<file path="config.mk">
export PLATFORM = asap7
export DESIGN_NAME = eq4_sweep_driver
export DESIGN_NICKNAME = d
export VERILOG_FILES = /design/src/rtl/eq4_sweep_driver.sv
export SDC_FILE = /design/constraint.sdc
export NUM_CORES = 1
export LEC_CHECK = 0
export ABC_AREA = 1
export BUFFER_PORTS_ARGS = -buffer_cell BUFx2_ASAP7_75t_R
export CAP_MARGIN = 20
export CORE_ASPECT_RATIO = 1.2
export CORE_MARGIN = 1.2
export CORE_UTILIZATION = 45
export CORNER = TC
export DETAILED_ROUTE_END_ITERATION = 7
export PLACE_DENSITY = 0.65
export RECOVER_POWER = 100
export SETUP_SLACK_MARGIN = 2.0
export SYNTH_ARGS = -nofsm -noshare
export SYNTH_HDL_FRONTEND = slang
export SYNTH_SLANG_ARGS = --single-unit
export TNS_END_PERCENT = 20
</file>
<file path="constraint.sdc">
# times in ps, capacitances in fF
create_clock -name clock -period 400 [get_ports clock]
set_input_delay 80 -clock clock [delete_from_list [all_inputs] [get_ports clock]]
set_output_delay 80 -clock clock [all_outputs]
set_load 3 [all_outputs]
</file>
<file path="src/rtl/eq4_sweep_driver.sv">
// Purpose : operand sweeper for the 4-bit equality comparator. Drives every
//           (a,b) pair onto the slider bus with load strobes, samples res2 and
//           keeps match/error counts plus a sticky pass flag.
// Latency : 3+SETTLE cycles per pair; 2^(2*WIDTH)*(3+SETTLE)+1 cycles from
//           the start edge to the done pulse (1281 with the defaults).
// Backpressure: none; the comparator is assumed to settle within SETTLE cycles.
//
// Ports:
//   clock, reset_n      rising-edge clock, async active-low reset
//   start               level, only looked at while idle
//   res2                comparator equality result
//   n0, p1, p2          operand bus and n1/n2 load strobes (registered)
//   busy, done, pass    sweep status; done is a one-cycle pulse
//   eq_count            pairs sampled with res2=1
//   err_count           pairs where res2 disagreed with a==b
//   fail_pair           {a,b} of the first failing pair
//
// Build option: define EQ4_SWEEP_STOP_ON_ERR_EN to end the sweep at the
// first mismatching pair instead of running all pairs.

module eq4_sweep_driver #(
  parameter int WIDTH  = 4,
  parameter int SETTLE = 2
) (
  input  logic               clock,
  input  logic               reset_n,
  input  logic               start,
  input  logic               res2,
  output logic [WIDTH-1:0]   n0,
  output logic               p1,
  output logic               p2,
  output logic               busy,
  output logic               done,
  output logic               pass,
  output logic [2*WIDTH:0]   eq_count,
  output logic [2*WIDTH:0]   err_count,
  output logic [2*WIDTH-1:0] fail_pair
);

  localparam int PW = 2 * WIDTH;
  localparam int CW = PW + 1;
  // WAIT counts down from SETTLE-1 to 0, giving exactly SETTLE cycles.
  localparam logic [3:0] WAIT_INIT = 4'(SETTLE - 1);

  typedef enum logic [2:0] {
    S_IDLE,
    S_LOAD_A,
    S_LOAD_B,
    S_WAIT,
    S_SAMPLE,
    S_DONE
  } state_t;

  state_t            state_q, state_d;
  logic [PW-1:0]     pair_q, pair_d;
  logic [3:0]        wait_q, wait_d;
  logic [WIDTH-1:0]  n0_q, n0_d;
  logic              p1_q, p1_d;
  logic              p2_q, p2_d;
  logic              busy_q, busy_d;
  logic              done_q, done_d;
  logic              pass_q, pass_d;
  logic [CW-1:0]     eq_q, eq_d;
  logic [CW-1:0]     err_q, err_d;
  logic [PW-1:0]     fail_q, fail_d;

  logic [WIDTH-1:0]  a_w, b_w, a_next_w;
  logic [PW-1:0]     pair_inc_w;
  logic              mism_w;
  logic              stop_w;

  assign a_w        = pair_q[PW-1:WIDTH];
  assign b_w        = pair_q[WIDTH-1:0];
  assign pair_inc_w = pair_q + PW'(1);
  assign a_next_w   = pair_inc_w[PW-1:WIDTH];
  assign mism_w     = res2 != (a_w == b_w);

`ifdef EQ4_SWEEP_STOP_ON_ERR_EN
  assign stop_w = (&pair_q) | mism_w;
`else
  assign stop_w = &pair_q;
`endif

  // Outputs are computed for the state being entered, so every output is a
  // flop and n0 is already stable for the whole cycle its strobe is high.
  always_comb begin
    state_d = state_q;
    pair_d  = pair_q;
    wait_d  = wait_q;
    n0_d    = n0_q;
    p1_d    = 1'b0;
    p2_d    = 1'b0;
    busy_d  = busy_q;
    done_d  = 1'b0;
    pass_d  = pass_q;
    eq_d    = eq_q;
    err_d   = err_q;
    fail_d  = fail_q;

    case (state_q)
      S_IDLE: begin
        if (start) begin
          eq_d    = '0;
          err_d   = '0;
          pass_d  = 1'b0;
          fail_d  = '0;
          busy_d  = 1'b1;
          n0_d    = a_w;
          p1_d    = 1'b1;
          state_d = S_LOAD_A;
        end
      end
      S_LOAD_A: begin
        n0_d    = b_w;
        p2_d    = 1'b1;
        state_d = S_LOAD_B;
      end
      S_LOAD_B: begin
        wait_d  = WAIT_INIT;
        state_d = S_WAIT;
      end
      S_WAIT: begin
        if (wait_q == 4'd0) begin
          state_d = S_SAMPLE;
        end else begin
          wait_d = wait_q - 4'd1;
        end
      end
      S_SAMPLE: begin
        eq_d = eq_q + CW'(res2);
        if (mism_w) begin
          err_d = err_q + CW'(1);
          // Only the first failure of a sweep is recorded.
          if (err_q == '0) begin
            fail_d = pair_q;
          end
        end
        if (stop_w) begin
          done_d  = 1'b1;
          pass_d  = (err_d == '0);
          state_d = S_DONE;
        end else begin
          pair_d  = pair_inc_w;
          n0_d    = a_next_w;
          p1_d    = 1'b1;
          state_d = S_LOAD_A;
        end
      end
      S_DONE: begin
        busy_d  = 1'b0;
        pair_d  = '0;
        state_d = S_IDLE;
      end
      default: begin
        state_d = S_IDLE;
      end
    endcase
  end

  always_ff @(posedge clock or negedge reset_n) begin
    if (!reset_n) begin
      state_q <= S_IDLE;
      pair_q  <= '0;
      wait_q  <= '0;
      n0_q    <= '0;
      p1_q    <= 1'b0;
      p2_q    <= 1'b0;
      busy_q  <= 1'b0;
      done_q  <= 1'b0;
      pass_q  <= 1'b0;
      eq_q    <= '0;
      err_q   <= '0;
      fail_q  <= '0;
    end else begin
      state_q <= state_d;
      pair_q  <= pair_d;
      wait_q  <= wait_d;
      n0_q    <= n0_d;
      p1_q    <= p1_d;
      p2_q    <= p2_d;
      busy_q  <= busy_d;
      done_q  <= done_d;
      pass_q  <= pass_d;
      eq_q    <= eq_d;
      err_q   <= err_d;
      fail_q  <= fail_d;
    end
  end

  assign n0        = n0_q;
  assign p1        = p1_q;
  assign p2        = p2_q;
  assign busy      = busy_q;
  assign done      = done_q;
  assign pass      = pass_q;
  assign eq_count  = eq_q;
  assign err_count = err_q;
  assign fail_pair = fail_q;

endmodule

</file>
==> reports/results.txt, run 1 <==
M2 Routed Length - 332 um
worst-path fanout max - 8
Setup TNS - 0 ps
sequential area share after synthesis - 40.5%
clk root buf - BUFx4
largest net degree at the start of global routing - 51
Slew Viols, Final - 0
clock skew - 3.75 ps
M3 wire len - 487 um
Final Hold Fails - 0
Die Y - 13.6 um
Overall Power - 619 uW
PostCTS Resize Cnt - 0
worst slew pin tran - 228 ps
pre-CTS WS - 59.4 ps
unrepaired setup endpoints after global routing - false
layout cell share with drive strength beyond 1 - 20.8%
clock tree sinks - 50
site row count - 40
postcts setup bufs - 0
Skew-Pair Late Insertion Delay - 58 ps
final cell utilization of the core - 53.8%
critical path class - reg2reg
port bufs - 38
cell leakage power - 0.0382 uW
CTS Buffer Depth - 2
f_max - 2.79 GHz
GRT overflow - 0
Worst EP arrival - 398 ps
first-pass GRT wire length - 1450 um
Post-DP HPWL - 705 um
via count - 3158
hold_buf cts - 0
Slew HR - 28.7%
syn avg cell area - 0.135 um2
Max IR drop VDD - 3.39 mV
Final min period - 359 ps
reg2reg start - pair_q[7]$_DFFE_PN0P_
Ys Warns - 1
Tcrit/Tclk final - 89.7%
Final setup viols - 0
post-route ant nets - 0
P&R area growth vs syn - 14.5%
Hold Path Origin - eq_count[8]$_DFFE_PN0P_
H-tree depth - 2
WL/cell - 1.77 um
final std cells w/o fill - 512
Max-Cap Viols - 0
crit start category - register
cells after synthesis - 346
status - finished clean
residual DRC count - 0
placed cells - 506
core area - 99.7 um2
total CTS buffers - 5
GPL Wtd Cong - 0.544
Hold Crit Class - reg2reg
Unique masters post-synth - 37
ANT cells - 0
Cell Pwr Density - 11500 nW/um2
Critical Path RT - 439 ps
R2R Setup Slk - 41 ps
Seq cells post-synth - 50
I/O Pins - 39
Final nets - 437
total wire length - 906 um
hold depth - 1
iteration-0 DRC count of the detailed router - 59
wire length on M4 - 55 um
DIE WIDTH - 11.7 um
Hold Path Sink - eq_count[8]$_DFFE_PN0P_
crit end category - register
vias in the first global route - 2998
Register-to-Register Path Depth - 7
DIE AREA - 159 um2
R2R Path End - fail_pair[2]$_DFFE_PN0P_
drt via density - 6.17
Starting Density - 47.0%
Netlist Area Pre-Place - 46.8 um2
total track usage - 7.15%
CTS tree - built
clock transition at the registers of the reported paths - 27 ps
DR pass1 iterations - 3
setup ws final - 41.1 ps
## stage by stage
step | instance area (um2) | hold WS (ps)
floorplan | 49.0 | 54.8
global placement | 53.4 | 55.8
detailed placement | 53.4 | 56.5
CTS | 54.0 | 55.4
global route | 53.7 | 56.2
finish | 53.7 | 54.8
## critical path, cell delays in order, from the launching register on
cell and delay (ps):
DFFASRHQNx1 98, XOR2x1 36, NOR2x1 28, NAND3x2 32, NAND2x1 25, OR3x1 51, AND2x2 48, OAI21x1 20
## synth_stat cells, drive strengths merged
master | count | area share [%]
INV | 64 | 6.1
DFFASRHQN | 50 | 40
NAND2 | 38 | 8.0
NOR2 | 36 | 7.1
AO21 | 23 | 4.3
AOI21 | 19 | 4.7
OAI21 | 16 | 4.0
OR3 | 15 | 2.8
BUF | 13 | 2.7
AND3 | 11 | 2.1
NAND3 | 10 | 3.7
XOR2 | 10 | 3.5
AO22 | 8 | 2.2
OA21 | 8 | 1.7
AND2 | 7 | 1.6
XNOR2 | 5 | 1.8
OA211 | 3 | 0.75
OAI22 | 2 | 0.62
AND4 | 1 | 0.22
AO221 | 1 | 0.31
AO32 | 1 | 0.25
AOI22 | 1 | 0.31
OA22 | 1 | 0.31
OR4 | 1 | 0.22
OR5 | 1 | 0.25
TIEHI | 1 | 0.093
## flip-flops by register name, indices dropped and copies added, names as in the netlist
register	flops
err_count	9
n0	4
pass	1
state_q	3
p2	1
busy	1
wait_q	4
p1	1
fail_pair	8
eq_count	9
pair_q	8
done	1
## layout by cell type, fill, tap and decap left out, types with 3 or more instances in the layout
master and n:
BUFx2 41, NOR2x1 35, OAI21x1 16, NAND3x1 9, DFFASRHQNx1 50, AND2x2 7, NAND2x2 5, TIEHIx1 50
INVx1 62, XNOR2x2 3, AO22x1 8, AO21x1 22, OR3x1 15, NAND2x1 33, XOR2x2 8, BUFx3 3
AND3x1 11, AOI21x1 19, BUFx4 5, OA21x2 8, OA211x2 3
## worst max path at each step
stage | startpoint | slack, ps | endpoint | depth (start not counted)
finish | pair_q[7]$_DFFE_PN0P_ | 41 | fail_pair[2]$_DFFE_PN0P_ | 7
floorplan | pair_q[1]$_DFFE_PN0P_ | 87 | fail_pair[0]$_DFFE_PN0P_ | 9
detailed placement | pair_q[7]$_DFFE_PN0P_ | 59 | fail_pair[4]$_DFFE_PN0P_ | 7
CTS | pair_q[7]$_DFFE_PN0P_ | 58 | fail_pair[6]$_DFFE_PN0P_ | 8
global route | pair_q[7]$_DFFE_PN0P_ | 30 | fail_pair[6]$_DFFE_PN0P_ | 7
global placement | pair_q[7]$_DFFE_PN0P_ | 62 | fail_pair[6]$_DFFE_PN0P_ | 7
## layout make-up
type,count,area (um2)
Timing Repair Buffer,44,3.25
Inverter,64,2.84
Tie cell,50,2.19
Sequential cell,50,19.0
Tap cell,80,2.33
Fill cell,589,46.1
Multi-Input combinational cell,218,23.4
Clock buffer,6,0.685
## metal layers
metal / up-vias / track usage (%) / share of wire, %
M7: - / 0 / 0
M5: 0 / 2.04 / 3.4
M6: 0 / 0 / 0
M4: 33 / 1.62 / 6.1
M3: 136 / 16.3 / 54
M1: 1220 / - / -
M2: 1769 / 14.6 / 37
## power breakdown
| group | internal, uW | switching, uW |
|---|---|---|
| Sequential | 152 | 30.9 |
| Combinational | 130 | 231 |
| Clock | 31.2 | 43.7 |
## logic make-up (layout without fill, tap and decap cells)
| logic type | after synthesis | in the layout | share of synthesized area (%) |
|---|---|---|---|
| XOR/XNOR | 15 | 15 | 5.26 |
| flip-flops | 50 | 50 | 40.5 |
| buffers and inverters | 77 | 114 | 8.75 |
| AND/OR/NAND/NOR | 120 | 120 | 25.9 |
| other | 1 | 50 | 0.0934 |
| AO/OA/AOI/OAI | 83 | 83 | 19.6 |
No activity file was read; power rests on OpenSTA's default activity.
==> run 2, diff against run 1 <==
--- a/config.mk
+++ b/config.mk
@@ -15,6 +15,7 @@
 export DETAILED_ROUTE_END_ITERATION = 7
 export PLACE_DENSITY = 0.65
 export RECOVER_POWER = 100
+export REMOVE_ABC_BUFFERS = 1
 export SETUP_SLACK_MARGIN = 2.0
 export SYNTH_ARGS = -nofsm -noshare
 export SYNTH_HDL_FRONTEND = slang
==> reports/results.txt, run 2 (same netlist as run 1, synthesis figures left out) <==
unrepaired setup endpoints after global routing - false
CTS Buffer Depth - 2 (unchanged)
Max IR drop VDD - 3.01 mV (-11%)
reg2reg start - pair_q[0]$_DFFE_PN0P_
Die Y - 13.6 um (unchanged)
iteration-0 DRC count of the detailed router - 64 (+8.5%)
clk root buf - BUFx4
DIE AREA - 159 um2 (unchanged)
site row count - 40 (unchanged)
P&R area growth vs syn - 14.6% (about the same)
crit start category - register
worst-path cell chain - NOR2x1 > NAND2x2 > NOR2x1 > AND3x1 > AO21x1 > NAND2x1 > INVx1 > OA21x2 > NOR2x1
first-pass GRT wire length - 1450 um (unchanged)
Final Hold Fails - 0 (unchanged)
critical path class - reg2reg
Hold Crit Class - reg2reg
final cell utilization of the core - 53.8% (about the same)
f_max - 2.78 GHz (-0.31%)
WL/cell - 1.73 um (-2.3%)
Final min period - 360 ps (+1.11 ps)
R2R Setup Slk - 40 ps (about the same)
CP startpoint - pair_q[0]$_DFFE_PN0P_
core area - 99.7 um2 (unchanged)
clock tree sinks - 50 (unchanged)
final std cells w/o fill - 512 (unchanged)
crit end category - register
Starting Density - 47.0% (unchanged)
Slowest Stage Delay on Critical Path - 90 ps (-8 ps)
GPL Wtd Cong - 0.573 (+5.2%)
vias in the first global route - 2963 (-1.2%)
layout cell share with drive strength beyond 1 - 20.8% (unchanged)
status - finished clean
Max-Cap Viols - 0 (unchanged)
H-tree depth - 2 (unchanged)
Slew HR - 29.5% (+0.73 points)
DR pass1 iterations - 4 (+1)
total track usage - 7.04% (-0.11 points)
residual DRC count - 0 (unchanged)
R2R Path End - pair_q[3]$_DFFE_PN0P_
Post-DP HPWL - 680 um (-3.7%)
CTS tree - built
DIE WIDTH - 11.7 um (unchanged)
Tcrit/Tclk final - 90.0% (+0.28 points)
total CTS buffers - 5 (unchanged)
Worst EP arrival - 405 ps (+7 ps)
Setup TNS - 0 ps (unchanged)
Critical Path RT - 445 ps (+6 ps)
hold_buf cts - 0 (unchanged)
placed cells - 505 (-0.20%)
total wire length - 885 um (-2.3%)
worst-path fanout max - 6 (-2)
drt via density - 6.14 (-0.44%)
Filler cells - 600 (+1.9%)
Overall Power - 622 uW (+0.45%)
port bufs - 38 (unchanged)
clock skew - 3.78 ps (+0.0251 ps)
commonest non-fill, non-tap cell in the layout - INVx1
clock transition at the registers of the reported paths - 28 ps (about the same)
ANT cells - 0 (unchanged)
postcts setup bufs - 0 (unchanged)
cell leakage power - 0.0382 uW (-0.22%)
most used cell, CP - NOR2x1
Register-to-Register Path Depth - 9 (+2)
Final nets - 436 (-0.23%)
Final setup viols - 0 (unchanged)
most frequent cells in the layout - INVx1, DFFASRHQNx1, TIEHIx1
Skew-Pair Late Insertion Delay - 59 ps (about the same)
I/O Pins - 39 (unchanged)
post-route ant nets - 0 (unchanged)
GRT overflow - 0 (unchanged)
largest net degree at the start of global routing - 51 (unchanged)
worst slew pin tran - 226 ps (-2.35 ps)
PostCTS Resize Cnt - 0 (unchanged)
Slew Viols, Final - 0 (unchanged)
crit path max-delay cell type - DFFASRHQNx1
critical path capture point - pair_q[3]$_DFFE_PN0P_
via count - 3144 (-0.44%)
Cell Pwr Density - 11600 nW/um2 (+0.39%)
run 2: worst min path at each step:
stage | end | start | slack (ps) | depth (start not counted)
2_1_floorplan | err_count[7]$_DFFE_PN0P_ | err_count[7]$_DFFE_PN0P_ | 55 | 1
3_3_place_gp | err_count[7]$_DFFE_PN0P_ | err_count[7]$_DFFE_PN0P_ | 56 | 1
3_5_place_dp | err_count[7]$_DFFE_PN0P_ | err_count[7]$_DFFE_PN0P_ | 57 | 1
4_1_cts | err_count[7]$_DFFE_PN0P_ | err_count[7]$_DFFE_PN0P_ | 55 | 1
5_1_grt | err_count[7]$_DFFE_PN0P_ | err_count[7]$_DFFE_PN0P_ | 56 | 1
6_report | err_count[7]$_DFFE_PN0P_ | err_count[7]$_DFFE_PN0P_ | 55 | 1
run 2: cell type report:
| type | count | area (um2) | share of cell area (%) |
|---|---|---|---|
| Clock buffer | 6 | 0.685 | 1.28 |
| Clock inverter | 1 | 0.0729 | 0.136 |
| Inverter | 64 | 2.84 | 5.30 |
| Multi-Input combinational cell | 218 | 23.4 | 43.7 |
| Sequential cell | 50 | 19.0 | 35.3 |
| Tap cell | 80 | 2.33 | 4.35 |
| Tie cell | 50 | 2.19 | 4.07 |
| Timing Repair Buffer | 43 | 3.16 | 5.89 |
run 2: report_power, final:
group / internal [uW] / total (uW) / switching [uW]
logic: 129 / 359 / 229
clock network: 32.2 / 79.1 / 46.8
registers: 152 / 184 / 31.8
total: 314 / 622 / 308
run 2: worst max-delay path, delay by kind of cell (launching register included):
family	cells	cell delay [ps]
compound gates	2	69
buf+inv	1	21
simple gates	6	165
flops	1	90
run 2: layer usage:
layer | GRT usage [%] | vias to the layer above | wire length, um
M7 | 0 | - | 0
M6 | 0 | 0 | 0
M5 | 1.80 | 0 | 24
M4 | 1.92 | 25 | 60
M3 | 14.7 | 127 | 443
M2 | 15.9 | 1772 | 357
M1 | - | 1220 | -
run 2: metrics by stage:
stage | cell area [um2] | hold slack, ps | worst slack [ps]
after floorplan | 47.7 | 54.8 | 42.1
after global placement | 53.3 | 56.3 | 66.7
after detailed placement | 53.3 | 56.5 | 64.7
after CTS | 54.0 | 55.3 | 63.8
after global routing | 53.7 | 56.1 | 28.6
final | 53.7 | 54.8 | 40.0
